### src/rtl/occ_pkg.sv
// Shared types, constants and width helper for the occupancy counter.
package occ_pkg;

  localparam int unsigned DEFAULT_TICK_DIV = 30000;

  // Index over doors; wide enough for any realistic door count.
  typedef int unsigned door_idx_t;

  // Bits needed to hold the values 0..n-1 (at least one bit).
  function automatic int unsigned cnt_width(input int unsigned n);
    return (n < 2) ? 1 : $clog2(n);
  endfunction

endpackage

### src/rtl/occ_debounce.sv
// One sensor line: two-flop synchroniser, tick-sampled debouncer and a
// one-clk pulse on each debounced high-to-low (activation) transition.
module occ_debounce
  import occ_pkg::*;
#(
  parameter int unsigned DEBOUNCE_TICKS = 4
) (
  input  logic clk,
  input  logic rst,
  input  logic raw_n,
  input  logic tick,
  output logic fall
);

  localparam int unsigned SW = cnt_width(DEBOUNCE_TICKS);
  localparam logic [SW-1:0] StabLast = SW'(DEBOUNCE_TICKS - 1);

  logic [1:0]    sync_q, sync_d;
  logic          level_q, level_d;
  logic [SW-1:0] stab_q, stab_d;

  // Synchronise, then on each tick count how long the line has disagreed
  // with the debounced level; flip once it has disagreed long enough.
  always_comb begin
    sync_d  = {sync_q[0], raw_n};
    level_d = level_q;
    stab_d  = stab_q;
    fall    = 1'b0;
    if (tick) begin
      if (sync_q[1] != level_q) begin
        if (stab_q == StabLast) begin
          level_d = ~level_q;
          stab_d  = '0;
          // Only activation (1 -> 0) is an event; release is silent.
          fall    = level_q;
        end else begin
          stab_d = stab_q + SW'(1);
        end
      end else begin
        stab_d = '0;
      end
    end
  end

  // State registers; everything idles at the inactive (high) level.
  always_ff @(posedge clk) begin
    if (rst) begin
      sync_q  <= 2'b11;
      level_q <= 1'b1;
      stab_q  <= '0;
    end else begin
      sync_q  <= sync_d;
      level_q <= level_d;
      stab_q  <= stab_d;
    end
  end

endmodule

### src/rtl/occupancy_counter.sv
// Multi-door occupancy counter: tick divider, per-line debouncers, event
// summation and a saturating up/down count with registered full/empty flags.
// Optional sticky overflow/underflow outputs when OCC_STICKY_ERR_EN is defined.
module occupancy_counter
  import occ_pkg::*;
#(
  parameter int unsigned WIDTH          = 8,
  parameter int unsigned MAX_COUNT      = 255,
  parameter int unsigned NUM_DOORS      = 2,
  parameter int unsigned TICK_DIV       = DEFAULT_TICK_DIV,
  parameter int unsigned DEBOUNCE_TICKS = 4
) (
  input  logic                 clk,
  input  logic                 rst,
  input  logic [NUM_DOORS-1:0] entry_n,
  input  logic [NUM_DOORS-1:0] exit_n,
  input  logic                 clr,
  input  logic [WIDTH-1:0]     capacity,
  output logic [WIDTH-1:0]     count,
  output logic                 full,
  output logic                 empty,
  output logic                 evt_in,
  output logic                 evt_out
`ifdef OCC_STICKY_ERR_EN
  ,
  output logic                 ovf_err,
  output logic                 unf_err
`endif
);

  localparam int unsigned DW = cnt_width(TICK_DIV);
  localparam int unsigned NW = cnt_width(NUM_DOORS + 1);
  // Signed intermediate wide enough for count + NUM_DOORS and for -NUM_DOORS.
  localparam int unsigned SW = WIDTH + NW + 1;
  localparam logic [DW-1:0]        DivLast  = DW'(TICK_DIV - 1);
  localparam logic [WIDTH-1:0]     MaxCount = WIDTH'(MAX_COUNT);
  localparam logic signed [SW-1:0] MaxSum   = SW'(MAX_COUNT);

  logic [DW-1:0]        div_q, div_d;
  logic                 tick;
  logic [NUM_DOORS-1:0] entry_ev, exit_ev;
  logic [NW-1:0]        n_in, n_out;
  logic signed [SW-1:0] sum;
  logic                 over, under;
  logic [WIDTH-1:0]     clamped;

  logic [WIDTH-1:0]     count_q, count_d;
  logic                 full_q, full_d;
  logic                 empty_q, empty_d;
  logic                 evt_in_q, evt_in_d;
  logic                 evt_out_q, evt_out_d;

  // Sample tick divider: one-clk tick at the last divider value.
  always_comb begin
    tick  = (div_q == DivLast);
    div_d = tick ? '0 : div_q + DW'(1);
  end

  for (genvar g = 0; g < NUM_DOORS; g++) begin : g_door
    occ_debounce #(
      .DEBOUNCE_TICKS(DEBOUNCE_TICKS)
    ) u_entry (
      .clk  (clk),
      .rst  (rst),
      .raw_n(entry_n[g]),
      .tick (tick),
      .fall (entry_ev[g])
    );

    occ_debounce #(
      .DEBOUNCE_TICKS(DEBOUNCE_TICKS)
    ) u_exit (
      .clk  (clk),
      .rst  (rst),
      .raw_n(exit_n[g]),
      .tick (tick),
      .fall (exit_ev[g])
    );
  end

  // Count events, net entries against exits, then clamp to 0..MAX_COUNT.
  always_comb begin
    n_in  = '0;
    n_out = '0;
    for (door_idx_t i = 0; i < NUM_DOORS; i++) begin
      n_in  = n_in + NW'(entry_ev[i]);
      n_out = n_out + NW'(exit_ev[i]);
    end
    sum = $signed({{(NW + 1){1'b0}}, count_q})
        + $signed({{(WIDTH + 1){1'b0}}, n_in})
        - $signed({{(WIDTH + 1){1'b0}}, n_out});
    under = sum[SW-1];
    over  = !under && (sum > MaxSum);
    if (under) begin
      clamped = '0;
    end else if (over) begin
      clamped = MaxCount;
    end else begin
      clamped = sum[WIDTH-1:0];
    end
  end

  // Next count, event pulses and flags; clr wins over a coincident update.
  always_comb begin
    count_d   = clr ? '0 : clamped;
    evt_in_d  = (n_in != '0);
    evt_out_d = (n_out != '0);
    full_d    = (count_q >= capacity);
    empty_d   = (count_q == '0);
  end

  // Main state registers.
  always_ff @(posedge clk) begin
    if (rst) begin
      div_q     <= '0;
      count_q   <= '0;
      full_q    <= 1'b0;
      empty_q   <= 1'b1;
      evt_in_q  <= 1'b0;
      evt_out_q <= 1'b0;
    end else begin
      div_q     <= div_d;
      count_q   <= count_d;
      full_q    <= full_d;
      empty_q   <= empty_d;
      evt_in_q  <= evt_in_d;
      evt_out_q <= evt_out_d;
    end
  end

  assign count   = count_q;
  assign full    = full_q;
  assign empty   = empty_q;
  assign evt_in  = evt_in_q;
  assign evt_out = evt_out_q;

`ifdef OCC_STICKY_ERR_EN
  logic ovf_q, ovf_d;
  logic unf_q, unf_d;

  // Sticky clamp indicators; cleared together with the count.
  always_comb begin
    ovf_d = clr ? 1'b0 : (ovf_q | over);
    unf_d = clr ? 1'b0 : (unf_q | under);
  end

  // Error flag registers.
  always_ff @(posedge clk) begin
    if (rst) begin
      ovf_q <= 1'b0;
      unf_q <= 1'b0;
    end else begin
      ovf_q <= ovf_d;
      unf_q <= unf_d;
    end
  end

  assign ovf_err = ovf_q;
  assign unf_err = unf_q;
`endif

endmodule

### config.mk
export PLATFORM = ihp-sg13g2
export DESIGN_NAME = occupancy_counter
export DESIGN_NICKNAME = d
export VERILOG_FILES = /design/src/rtl/occ_pkg.sv /design/src/rtl/occ_debounce.sv /design/src/rtl/occupancy_counter.sv
export SDC_FILE = /design/constraint.sdc
export NUM_CORES = 1
export LEC_CHECK = 0
export BUFFER_PORTS_ARGS = -buffer_cell sg13g2_buf_1
export CORE_UTILIZATION = 54
export CTS_CLUSTER_DIAMETER = 80
export DETAILED_ROUTE_END_ITERATION = 8
export PLACE_DENSITY_LB_ADDON = 0.05
export RECOVER_POWER = 50
export REMOVE_ABC_BUFFERS = 1
export SYNTH_ARGS = -nofsm -noshare
export SYNTH_HDL_FRONTEND = slang
export SYNTH_SLANG_ARGS = --single-unit
### constraint.sdc
create_clock -name clk -period 1.5 [get_ports clk]
set_input_delay 0.45 -clock clk [delete_from_list [all_inputs] [get_ports clk]]
set_output_delay 0.45 -clock clk [all_outputs]
set_load 0.03 [all_outputs]
Yosys cells after proc, flatten, opt, wreduce, memory -nomap -nowiden
Cells that the tools add are included.
{"block": "word_totals", "out_inout_bits": 12, "ram_bits": 0, "romBits": 0, "reg_bits": 47, "wordCells": 74, "latch_bits": 0, "n_memories": 0}
{"block": "classes", "addsub": 9, "muxes": 21, "n_bitwise": 4, "order_cmp": 2, "n_shift": 0, "n_div": 0, "n_reduce_logical": 11, "n_eq_ne": 9, "mul": 0}
{"cell": "2-to-1 mux 2 bit", "count": 8}
{"cell": "adder 15 x 1 -> 15 bit, second input constant", "count": 1}
{"cell": "== test 15 bit, second input constant", "count": 1}
{"cell": "2-to-1 mux 1 bit", "count": 12}
{"cell": "AND reduction 3 bit", "count": 4}
{"cell": "> comparator 10 x 9 -> 1 bit, second input constant", "count": 1}
{"cell": "subtractor 9 x 2 -> 10 bit", "count": 1}
{"cell": "adder 8 x 2 -> 9 bit", "count": 1}
{"cell": "adder 2 x 1 -> 2 bit, second input constant", "count": 4}
{"cell": "== test 2 bit, second input constant", "count": 4}
{"cell": "greater-or-equal comparator 8 bit", "count": 1}
{"cell": "zero test 8 bit", "count": 1}
{"cell": "2-to-1 mux 8 bit", "count": 1}
{"cell": "adder 1 x 1 -> 2 bit", "count": 2}
{"cell": "!= test 1 bit", "count": 4}
{"cell": "inverter 1 bit", "count": 4}
{"cell": "nonzero test 2 bit", "count": 2}
{"cell": "OR reduction 3 bit", "count": 1}
{"cell": "OR reduction 2 bit", "count": 1}
{"cell": "logical AND 1 bit", "count": 1}
{"cell": "zero test 1 bit", "count": 1}

Logic depth before layout (Yosys ltp)
Gate-level depths: netlist of the first run.
{"block": "depth", "depth_word": 10, "ltp_mapped": 10, "mapped_depth_nobuf": 8}

Cells and area by module
From an unflattened synthesis of the first run, not the netlist that was laid out.
{"block": "unflattened", "cells_unflattened": 327, "hier_area_um2": 5009.4}
{"mod": "occupancy_counter", "seq_area_each_um2": 1322.7, "n_inst": 1, "area_each_um2": 3383.7, "cells_per_inst": 239}
{"mod": "occ_debounce", "seq_area_each_um2": 244.9, "n_inst": 4, "area_each_um2": 406.4, "cells_per_inst": 22}

Worst setup path before layout of the first run
OpenSTA, ideal clock, no wires.
{"block": "synth_timing", "path_type": "flip-flop to flip-flop", "startpoint": "register div_q[0]", "endpoint": "register count_q[5] (netlist: count[5])", "n_path_buf": 0, "t_required_ns": 1.365, "arrival_time_ns": 1.404, "period_less_slack_ns": 1.539, "path_slack_ns": -0.039, "path_stages_with_launch": 9, "cell_sequence": "dfrbpq_1 -> and4_2 -> and3_2 -> and2_2 -> a21oi_2 -> or4_1 -> a21oi_2 -> mux2_1 -> nor4_2"}
{"block": "synth_between", "elab_chain_len": 8, "elab_cells_between_ends": 14, "classes_between": "add/sub (4); order compare (1); eq/ne (1); mux (5); reduce/logical (3)"}
{"item": "start: declaration", "line": "occupancy_counter.sv:39", "rtl": "logic [DW-1:0] div_q, div_d;"}
{"item": "start signal: assignment", "line": "occupancy_counter.sv:122", "rtl": "div_q <= div_d;"}
{"item": "== test 15 bit (*)", "line": "occupancy_counter.sv:55", "rtl": "tick = (div_q == DivLast);"}
{"item": "2-to-1 mux 1 bit", "line": "occ_debounce.sv:29", "rtl": "if (tick) begin"}
{"item": "adder 1 x 1 -> 2 bit", "line": "occupancy_counter.sv:86", "rtl": "n_in = n_in + NW'(entry_ev[i]);"}
{"item": "adder 8 x 2 -> 9 bit", "line": "occupancy_counter.sv:90", "rtl": "+ $signed({{(WIDTH + 1){1'b0}}, n_in})"}
{"item": "subtractor 9 x 2 -> 10 bit (*)", "line": "occupancy_counter.sv:91", "rtl": "- $signed({{(WIDTH + 1){1'b0}}, n_out});"}
{"item": "> comparator 10 x 9 -> 1 bit or zero test 1 bit (tied branches)", "line": "occupancy_counter.sv:93", "rtl": "over = !under && (sum > MaxSum);"}
{"item": "logical AND 1 bit", "line": "occupancy_counter.sv:93"}
{"item": "2-to-1 mux 8 bit", "line": "occupancy_counter.sv:96", "rtl": "end else if (over) begin"}
{"item": "end signal: assignment", "line": "occupancy_counter.sv:123", "rtl": "count_q <= count_d;"}
{"item": "end: declaration", "line": "occupancy_counter.sv:47", "rtl": "logic [WIDTH-1:0] count_q, count_d;"}
Mark *: on every way between the ends. The rest lies on a longest branch, timed or not.
A chain may end at the register's enable or synchronous reset.

Worst setup path after layout of the first run
{"block": "layout_timing", "startpoint": "register div_q[7]", "endpoint": "register count_q[3] (netlist: count[3])"}
Same word-level chain as after synthesis.

==> metrics.md, run 1 <==
| Metric | Value |
|---|---|
| Status | complete, but fails checks |
| Failing checks | negative setup slack |
| Count of pins over their slew limit | 0 |
| Post-Syn Instances | 333 |
| Proportion of layout cells with a drive suffix above 1 | 0.131 |
| Post-DP Area | 6320 um^2 |
| # Taps | 0 |
| RSZ-0062 raised after global routing | true |
| Fin. Hold Viols | 0 |
| Peak supply drop | slightly above 10 mV |
| Initial Utilization | 0.565 |
| Clock buffer depth | 2 |
| Layout fillers | about 440 |
| Post-Syn Area per Cell | about 16 um^2 |
| Share of the synthesized area in the top cell type | 0.440 |
| First-pass detailed-route iteration total | 4 |
| Worst hold path class | flop to flop |
| Synth top cells by count | 47 x dfrbpq_1, 40 x nor2_1, 24 x nand2_1 |
| Yosys warns | 1 |
| DR vias | between 2000 and 3000 |
| Seq/Total Area, Yosys | 0.440 |
| Setup violations, final | 8 |
| Vias in the first global route | around 2800 |
| Initial drt markers | roughly 140 |
| CTS root buffer | buf_4 |
| Pleak | around 180 nW |
| Core footprint | roughly 9300 um^2 |
| CTS H-tree depth | 3 |
| Max-fanout violation count | 0 |
| CTS tree | built |
| Drt wl/cell | roughly 20 um |
| Initial antenna violation count | 0 |
| Final Non-Filler Cells | 519 |
| DR DRC count | 0 |
| Post-Syn Area | 5230 um^2 |
| Detail Placement HPWL | 7580 um |
| Most frequent cell after synthesis | dfrbpq_1 |
| WP data required | 1.59 ns |
| IO Port Bufs | 26 |
| All-Layer GR Usage | 0.0789 |
| Yosys reg bits | 47 |
| Net Sw Frac | 0.150 |
| Antenna cells | 0 |
| Sequential share of power | 0.739 |
| P_sw | approximately 340 uW |
| Comb power frac | 0.034 |
| Final Hold Slack | between 0.2 and 0.3 ns |
| Setup TNS | -0.452 ns |
| Power Dens Cells | between 300 and 400 nW/um^2 |
| Die area | approximately 18000 um^2 |
| # placed instances | 483 |
| Chip height | ~130 um |
| Clk network pwr share | 0.226 |
| Die X | between 100 and 150 um |
| Layout Area Growth over Synthesis | 30.6% |
| Row Count | 25 |
| Worst skew pair latency | ~0.24 ns |
| Grt total ovfl | 0 |
| Min cycle time layout | ~1.6 ns |
| CTS Sinks | 47 |
| Slew @ Worst Pin | 0.252 ns |
| Worst-path fanout max | 6 |
| Top post-synthesis cells by area | dfrbpq_1 44%, nor2_1 5.6%, a21oi_1 3.6% |
| Via density | ~5.5 |
| Endpoint type of the worst setup path | flop |
| WS Path Type | flop to flop |
| Pint | 1.92 mW |
| Worst Path Arrival | 1.68 ns |
| # nets final | ~540 |
| Global-route wire length before repair | 16100 um |
| Fmax | approximately 0.63 GHz |
| Io pins | 27 |
| Hold_buf cts | 0 |
| Pin count of the biggest net entering global routing | 9 |
| Dpl ws | -0.0929 ns |
| Final worst-path cycle share | 1.06 |
| Startpoint types | flop |
| Setup WS post-layout | -0.0965 ns |
| Design Area, Final | approximately 6800 um^2 |
| Post-route ant nets | 0 |
| Layout Skew | 0.00864 ns |
| Post-layout util | 0.738 |
| Max-Cap Viols | 0 |
| Clock-pin transition on the worst setup and hold timing paths | 0.05 ns |
| Total Wirelength | 10200 um |
| Num CTS Buffers | 9 |
| GPL Wtd Cong | about 0.49 |
| Slew margin rel. | 0.900 |
| Final Total Pwr | around 2.3 mW |
| Post-synthesis cell type count | 36 |
| Post-synth top area cell | dfrbpq_1 |
| Most used flip-flop cell after synthesis | dfrbpq_1 |
-- path summary, 6_finish.rpt --
path                                          startpoint                                      to  slack (ns)  cells after the start
hold reg to reg   g_door[0].u_entry.sync_q[0]$_SDFF_PP1_  g_door[0].u_entry.sync_q[1]$_SDFF_PP1_        0.28                      1
setup / recovery                     div_q[7]$_SDFF_PP0_                     count[3]$_SDFF_PP0_        -0.1                     10
setup reg to reg                     div_q[7]$_SDFF_PP0_                     count[3]$_SDFF_PP0_        -0.1                     10
hold / removal    g_door[0].u_entry.sync_q[0]$_SDFF_PP1_  g_door[0].u_entry.sync_q[1]$_SDFF_PP1_        0.28                      1
-- area by class of cell --
type	instances	area [um^2]	share of cell area
clock inverters	1	5.44	0.000797
clock buffers	9	131	0.0191
repair buffers	146	1160	0.169
flip-flops and latches	47	2300	0.337
tie cells	47	341	0.0499
multi-input cells	258	2830	0.415
inverters	11	59.9	0.00877
-- repair_timing --
item	in CTS	in global routing
setup buffers	10	17
gates resized for setup	12	27
setup endpoints to repair	18	23
pin swaps	14	28
-- logic make-up after synthesis --
logic type / count (synthesis) / synth area share
muxes: 9 / 0.0312
xor gates and xnor gates: 22 / 0.0611
and+or+nand+nor: 174 / 0.319
other: 1 / 0.00139
AOI/OAI and AO/OA: 53 / 0.106
DFF: 47 / 0.440
buffers and inverters: 27 / 0.0409
-- state kept, by name (all words and copies together), names as in the netlist --
| signal | flops |
|---|---|
| div_q | 15 |
| count | 8 |
| g_door.u_entry.stab_q | 4 |
| g_door.u_entry.sync_q | 4 |
| g_door.u_exit.stab_q | 4 |
| g_door.u_exit.sync_q | 4 |
| g_door.u_entry.level_q | 2 |
| g_door.u_exit.level_q | 2 |
| empty | 1 |
| evt_in | 1 |
| evt_out | 1 |
| full | 1 |
-- power groups by stage --
stage | Clock (mW) | Sequential (mW) | Combinational (mW)
final | 0.511 | 1.67 | 0.0779
after global routing | 0.576 | 1.67 | 0.0883
after CTS | 0.528 | 1.67 | 0.0730
after detailed placement | 0 | 1.69 | 0.0705
after global placement | 0 | 1.69 | 0.0682
after floorplan | 0 | 1.70 | 0.0367
-- layout by cell type (no fill, tap or decap), drive strengths merged --
cell	count
or4	2
buf	155
o21ai	11
nor3	12
nand2	26
nor2b	8
nand3	10
mux2	9
and2	9
dfrbpq	47
a22oi	8
a21o	6
nor2	40
xnor2	10
and4	7
nor4	12
tiehi	47
or2	21
nand4	8
inv	12
a221oi	5
a21oi	23
xor2	12
nand3b	5
and3	4
nand2b	10
-- metal layers --
| metal | wire [um] | track usage | part of all wire |
|---|---|---|---|
| Metal2 | 5640 | 0.210 | 0.55 |
| Metal4 | 517 | 0.00238 | 0.051 |
| Metal5 | 2 | 0 | 0.00020 |
| Metal3 | 4070 | 0.115 | 0.40 |
-- critical path, stage by stage, from the launching register on --
cell	delay, ns
dfrbpq_1	0.18
or2_1	0.13
nor4_2	0.18
buf_1	0.16
nand2_1	0.09
a21oi_1	0.15
a21o_2	0.20
nor4_2	0.06
buf_1	0.08
buf_1	0.07
a221oi_1	0.15
Note: power is estimated with default switching activity, not from simulation.
==> run 2, diff against run 1 <==
- CELL_PAD_IN_SITES_DETAIL_PLACEMENT: unset -> 0
- CELL_PAD_IN_SITES_GLOBAL_PLACEMENT: unset -> 1
- CORE_UTILIZATION: 54 -> 43
==> metrics.md, run 2 (synthesized netlist as in run 1, its figures left out) <==
| Metric | Value |
|---|---|
| Final worst-path cycle share | 1.04 (-0.0200) |
| DR DRC count | 0 (unchanged) |
| # Taps | 0 (unchanged) |
| Proportion of layout cells with a drive suffix above 1 | 0.130 (-0.00118) |
| First-pass detailed-route iteration total | 4 (unchanged) |
| Power Dens Cells | 332 nW/um^2 (+0.42%) |
| Vias in the first global route | 2955 (+6.0%) |
| CTS root buffer | buf_4 |
| Peak supply drop | 5.63 mV (-45%) |
| CTS H-tree depth | 3 (unchanged) |
| GRT busiest layer | Metal2 |
| Die X | 145 um (+8.9%) |
| Layout fillers | 690 (+56%) |
| Initial antenna violation count | 0 (unchanged) |
| CTS Sinks | 47 (unchanged) |
| Status | complete, but fails checks |
| P_sw | 331 uW (-2.8%) |
| All-Layer GR Usage | 0.0663 (-0.0125) |
| Io pins | 27 (unchanged) |
| Chip height | 145 um (+8.9%) |
| Endpoint type of the worst setup path | flop |
| WP data required | 1.60 ns (about the same) |
| Max-fanout violation count | 0 (unchanged) |
| Via density | 5.36 (-2.0%) |
| Worst Path Arrival | 1.66 ns (-0.02 ns) |
| Die area | 21100 um^2 (+19%) |
| Initial Utilization | 0.449 (-0.116) |
| Count of pins over their slew limit | 0 (unchanged) |
| Clock-pin transition on the worst setup and hold timing paths | 0.05 ns (about the same) |
| Sequential share of power | 0.742 (+0.003) |
| Net Sw Frac | 0.147 (-0.00355) |
| Max-Cap Viols | 0 (unchanged) |
| Most flops, register | div_q |
| DR vias | 2767 (-2.6%) |
| GPL Wtd Cong | 0.476 (-2.4%) |
| Pleak | 323 nW (+77%) |
| Pint | 1.92 mW (about the same) |
| GRT Metal4 Usage | 0.00240 (+0.0000146) |
| Slew margin rel. | 0.916 (+0.0164) |
| Startpoint types | flop |
| Core footprint | 11600 um^2 (+26%) |
| Clk network pwr share | 0.224 (-0.002) |
| Min cycle time layout | 1.57 ns (-0.0300 ns) |
| Most common cell after layout, fill and taps aside | buf_1 |
| Detail Placement HPWL | 7670 um (+1.2%) |
| Layout Area Growth over Synthesis | 29.5% |
| Worst skew pair latency | 0.23 ns (about the same) |
| Final Total Pwr | 2.25 mW (-0.41%) |
| Antenna cells | 0 (unchanged) |
| Drt wl/cell | 19.7 um (+0.15%) |
| Setup WS post-layout | -0.0665 ns (+0.0300 ns) |
| Global-route wire length before repair | 16400 um (+2.2%) |
| RSZ-0062 raised after global routing | true |
| Commonest cells after routing, fill and taps aside | 124 x buf_1, 47 x dfrbpq_1, 47 x tiehi |
| Total Wirelength | 10200 um (-0.43%) |
| Routed length on Metal2 | 5400 um (-4.3%) |
| Setup violations, final | 7 (-1) |
| Fmax | 0.638 GHz (+1.9%) |
| Metal2 usage | 0.162 (-0.0476) |
| Worst hold path class | flop to flop |
| # nets final | 532 (-0.56%) |
| Grt total ovfl | 0 (unchanged) |
| Max FFs per register | 15 (unchanged) |
| Slew @ Worst Pin | 0.211 ns (-0.0411 ns) |
| Initial drt markers | 149 (+9.6%) |
| CTS tree | built |
| Row Count | 28 (+12%) |
| Hold_buf cts | 0 (unchanged) |
| Comb power frac | 0.034 (about the same) |
| Num CTS Buffers | 9 (unchanged) |
| Fin. Hold Viols | 0 (unchanged) |
| Metal3 Usage GRT | 0.107 (-0.00763) |
| Metal4 wire length | 357 um (-31%) |
| IO Port Bufs | 26 (unchanged) |
| Pin count of the biggest net entering global routing | 9 (unchanged) |
| Metal3 wire len | 4430 um (+8.8%) |
| Post-route ant nets | 0 (unchanged) |
| Layout Skew | 0.00594 ns (-0.00269 ns) |
| Clock buffer depth | 2 (unchanged) |
| Failing checks | negative setup slack |
| Worst-path fanout max | 6 (unchanged) |
| WS Path Type | flop to flop |
| Final Hold Slack | 0.285 ns (+0.00471 ns) |
[run 2: final timing paths]
| kind | startpoint | endpoint | slack (ns) | cells past startpoint |
|---|---|---|---|---|
| hold / removal | g_door[0].u_entry.sync_q[0]$_SDFF_PP1_ | g_door[0].u_entry.sync_q[1]$_SDFF_PP1_ | 0.29 | 1 |
| setup reg to reg | g_door[1].u_entry.stab_q[0]$_SDFFE_PP0P_ | count[5]$_SDFF_PP0_ | -0.07 | 10 |
| setup / recovery | g_door[1].u_entry.stab_q[0]$_SDFFE_PP0P_ | count[5]$_SDFF_PP0_ | -0.07 | 10 |
| hold reg to reg | g_door[0].u_entry.sync_q[0]$_SDFF_PP1_ | g_door[0].u_entry.sync_q[1]$_SDFF_PP1_ | 0.29 | 1 |
[run 2: layout make-up]
| class | count | area [um^2] | area share |
|---|---|---|---|
| Tie cell | 47 | 341 | 0.0504 |
| Clock buffer | 9 | 131 | 0.0193 |
| Timing Repair Buffer | 143 | 1110 | 0.163 |
| Clock inverter | 1 | 5.44 | 0.000804 |
| Multi-Input combinational cell | 258 | 2830 | 0.417 |
| Sequential cell | 47 | 2300 | 0.340 |
| Inverter | 11 | 59.9 | 0.00884 |
[run 2: repair_timing]
item,CTS,global route
setup buffers,5,12
endpoints found under the setup margin,9,13
gates cloned,0,0
gates resized for setup,20,14
pin swaps,17,22
[run 2: power groups by stage]
stage	Sequential (mW)	Clock, mW	Combinational [mW]
after floorplan	1.70	0	0.0367
after global placement	1.69	0	0.0717
after detailed placement	1.69	0	0.0735
after CTS	1.67	0.534	0.0768
after global routing	1.67	0.581	0.0888
final	1.67	0.504	0.0765
[run 2: per-layer routing]
metal   part of all wire  up-vias
Metal1                 -     1515
Metal2              0.53     1191
Metal3              0.44       61
Metal4             0.035        0
Metal5                 0        -
[run 2: stage by stage]
stage	utilization	setup slack [ns]	cells	instance area (um^2)	TNS [ns]
after floorplan	-	-0.252	363	5410	-1.44
final	0.582	-0.0665	516	6770	-0.213
after CTS	0.570	-0.0295	506	6630	-0.108
after global placement	0.547	-0.0583	491	6360	-0.258
after detailed placement	0.547	-0.0887	491	6360	-0.443
after global routing	0.582	-0.171	516	6770	-1.12
[run 2: critical path, stage by stage, from the launching register on]
cell and delay [ns]:
dfrbpq_1 0.19, nor2b_2 0.13, and2_1 0.12, buf_1 0.08
or2_1 0.07, nand4_1 0.16, and4_2 0.21, buf_1 0.10
nor4_2 0.18, nor3_2 0.09, nor4_2 0.12
==> run 3, diff against run 2 <==
- BUFFER_PORTS_ARGS: -buffer_cell sg13g2_buf_1 -> -buffer_cell sg13g2_buf_2
- CORE_MARGIN: unset -> 25
==> metrics.md, run 3 (synthesized netlist as in run 1, its figures left out) <==
| Metric | Value |
|---|---|
| Die area | 25700 um^2 (+22%) |
| Layout Skew | 0.0167 ns (+0.0107 ns) |
| Proportion of layout cells with a drive suffix above 1 | 0.167 (+0.0368) |
| All-Layer GR Usage | 0.0559 (-0.0104) |
| Worst skew pair latency | 0.24 ns (about the same) |
| Die X | 160 um (+10%) |
| Design Area, Final | 6880 um^2 (+1.6%) |
| Layout Area Growth over Synthesis | 31.6% |
| Status | complete, but fails checks |
| Peak supply drop | 7.66 mV (+36%) |
| Clock-pin transition on the worst setup and hold timing paths | 0.06 ns (about the same) |
| Fmax | 0.645 GHz (+1.1%) |
| Setup violations, final | 7 (unchanged) |
| First-pass detailed-route iteration total | 4 (unchanged) |
| Initial antenna violation count | 0 (unchanged) |
| Pleak | 314 nW (-3.0%) |
| Fin. Hold Viols | 0 (unchanged) |
| DR DRC count | 0 (unchanged) |
| Setup TNS | -0.191 ns (+0.0224 ns) |
| Setup WS post-layout | -0.0495 ns (+0.0170 ns) |
| Most common cell after layout, fill and taps aside | buf_1 |
| Slew @ Worst Pin | 0.185 ns (-0.0254 ns) |
| IO Port Bufs | 26 (unchanged) |
| RSZ-0062 raised after global routing | true |
| Post-layout util | 0.594 (+0.0121) |
| Worst Path Arrival | 1.66 ns (about the same) |
| Global-route wire length before repair | 17000 um (+3.3%) |
| # nets final | 538 (+1.1%) |
| Failing checks | negative setup slack |
| # Taps | 0 (unchanged) |
| Total Wirelength | 10300 um (+1.6%) |
| Chip height | 160 um (+10%) |
| Hold path depth | 1 (unchanged) |
| Vias in the first global route | 2916 (-1.3%) |
| Startpoint types | flop |
| # placed instances | 490 (-0.20%) |
| Power Dens Cells | 329 nW/um^2 (-1.2%) |
| Hold_sp | g_door[0].u_exit.sync_q[0]$_SDFF_PP1_ |
| Hold_buf cts | 0 (unchanged) |
| Grt total ovfl | 0 (unchanged) |
| Detail Placement HPWL | 7880 um (+2.7%) |
| CTS H-tree depth | 3 (unchanged) |
| CTS tree | built |
| Most flops, register | div_q |
| Slew margin rel. | 0.926 (+0.0101) |
| CTS Sinks | 47 (unchanged) |
| Hold path endpoint | g_door[0].u_exit.sync_q[1]$_SDFF_PP1_ |
| Max-fanout violation count | 0 (unchanged) |
| Post-route ant nets | 0 (unchanged) |
| Max FFs per register | 15 (unchanged) |
| Max-Cap Viols | 0 (unchanged) |
| Clock buffer depth | 2 (unchanged) |
| FF-to-FF path depth | 10 (unchanged) |
| Worst R2R Setup Slack | -0.05 ns (+0.02 ns) |
| Worst-path fanout max | 8 (+2) |
| WS Path Type | flop to flop |
| Core footprint | 11600 um^2 (-0.44%) |
| Pin count of the biggest net entering global routing | 9 (unchanged) |
| Worst hold path class | flop to flop |
| Row Count | 28 (unchanged) |
| Final Total Pwr | 2.26 mW (+0.46%) |
| Final Non-Filler Cells | 522 (+1.2%) |
| Endpoint type of the worst setup path | flop |
| Initial drt markers | 121 (-19%) |
| Commonest cells after routing, fill and taps aside | 114 x buf_1, 47 x tiehi, 46 x dfrbpq_1 |
| Io pins | 27 (unchanged) |
| Drt wl/cell | 19.8 um (+0.41%) |
| Count of pins over their slew limit | 0 (unchanged) |
| Final worst-path cycle share | 1.03 (-0.0113) |
| Via density | 5.28 (-1.6%) |
| Worst r2r src | g_door[0].u_entry.level_q$_SDFFE_PP1P_ |
| CTS root buffer | buf_4 |
| GPL Wtd Cong | 0.495 (+4.1%) |
| Initial Utilization | 0.451 (+0.00197) |
| Post-DP Area | 6410 um^2 (+0.77%) |
| Min cycle time layout | 1.55 ns (-0.0170 ns) |
| Num CTS Buffers | 9 (unchanged) |
| WP data required | 1.61 ns (about the same) |
| DR vias | 2754 (-0.47%) |
| Antenna cells | 0 (unchanged) |
| Critical R2R Capture | count[6]$_SDFF_PP0_ |
[run 3: cell types whose count changed in the layout (fill, tap and decap cells not counted), sizes merged]
cell  previous run  this run
buf            152       158
[run 3: where the power goes]
part | switching, mW | total [mW] | internal, mW
Sequential | 0.00375 | 1.67 | 1.67
Combinational | 0.0454 | 0.0778 | 0.0324
Clock | 0.290 | 0.513 | 0.223
[run 3: routing by layer]
layer   share of wire  wire [um]  track usage
Metal5         0.0037         38            0
Metal3           0.44       4520       0.0917
Metal2           0.51       5330        0.133
Metal4          0.044        458      0.00349
[run 3: worst max-delay path: stages, from the launching register on]
cell      delay, ns
dfrbpq_1       0.19
nor2b_2        0.12
and4_1         0.20
buf_8          0.10
a221oi_1       0.10
buf_1          0.10
a21oi_2        0.10
buf_1          0.09
nand4_1        0.14
a221oi_1       0.22
nor4_2         0.06
[run 3: worst max path at each step]
| stage | startpoint | end | slack [ns] |
|---|---|---|---|
| after detailed placement | div_q[3]$_SDFF_PP0_ | count[6]$_SDFF_PP0_ | -0.12 |
| final | g_door[0].u_entry.level_q$_SDFFE_PP1P_ | count[6]$_SDFF_PP0_ | -0.05 |
| after floorplan | div_q[6]$_SDFF_PP0_ | count[5]$_SDFF_PP0_ | -0.25 |
| after global placement | div_q[3]$_SDFF_PP0_ | count[6]$_SDFF_PP0_ | -0.11 |
| after global routing | g_door[0].u_entry.stab_q[1]$_SDFFE_PP0P_ | count[6]$_SDFF_PP0_ | -0.17 |
| after CTS | g_door[1].u_exit.level_q$_SDFFE_PP1P_ | count[3]$_SDFF_PP0_ | -0.01 |
[run 3: final cells by class]
type	count	area, um^2
Clock buffer	9	131
Clock inverter	1	5.44
Fill cell	684	4700
Inverter	11	59.9
Multi-Input combinational cell	258	2830
Sequential cell	47	2300
Tie cell	47	341
Timing Repair Buffer	149	1210
[run 3: repair_timing]
| action | in CTS | in global routing |
|---|---|---|
| setup endpoints to repair | 10 | 18 |
| cloned | 0 | 0 |
| setup buffers | 16 | 10 |
| hold endpoints to repair | 0 | 0 |
| pin swaps | 25 | 16 |
| resized for setup | 21 | 18 |
[run 3: through the flow]
stage               hold WS (ns)  worst slack, ns
floorplan                  0.266           -0.252
global placement           0.268           -0.113
detailed placement         0.273           -0.119
CTS                        0.278          -0.0144
global route               0.289           -0.168
finish                     0.277          -0.0495
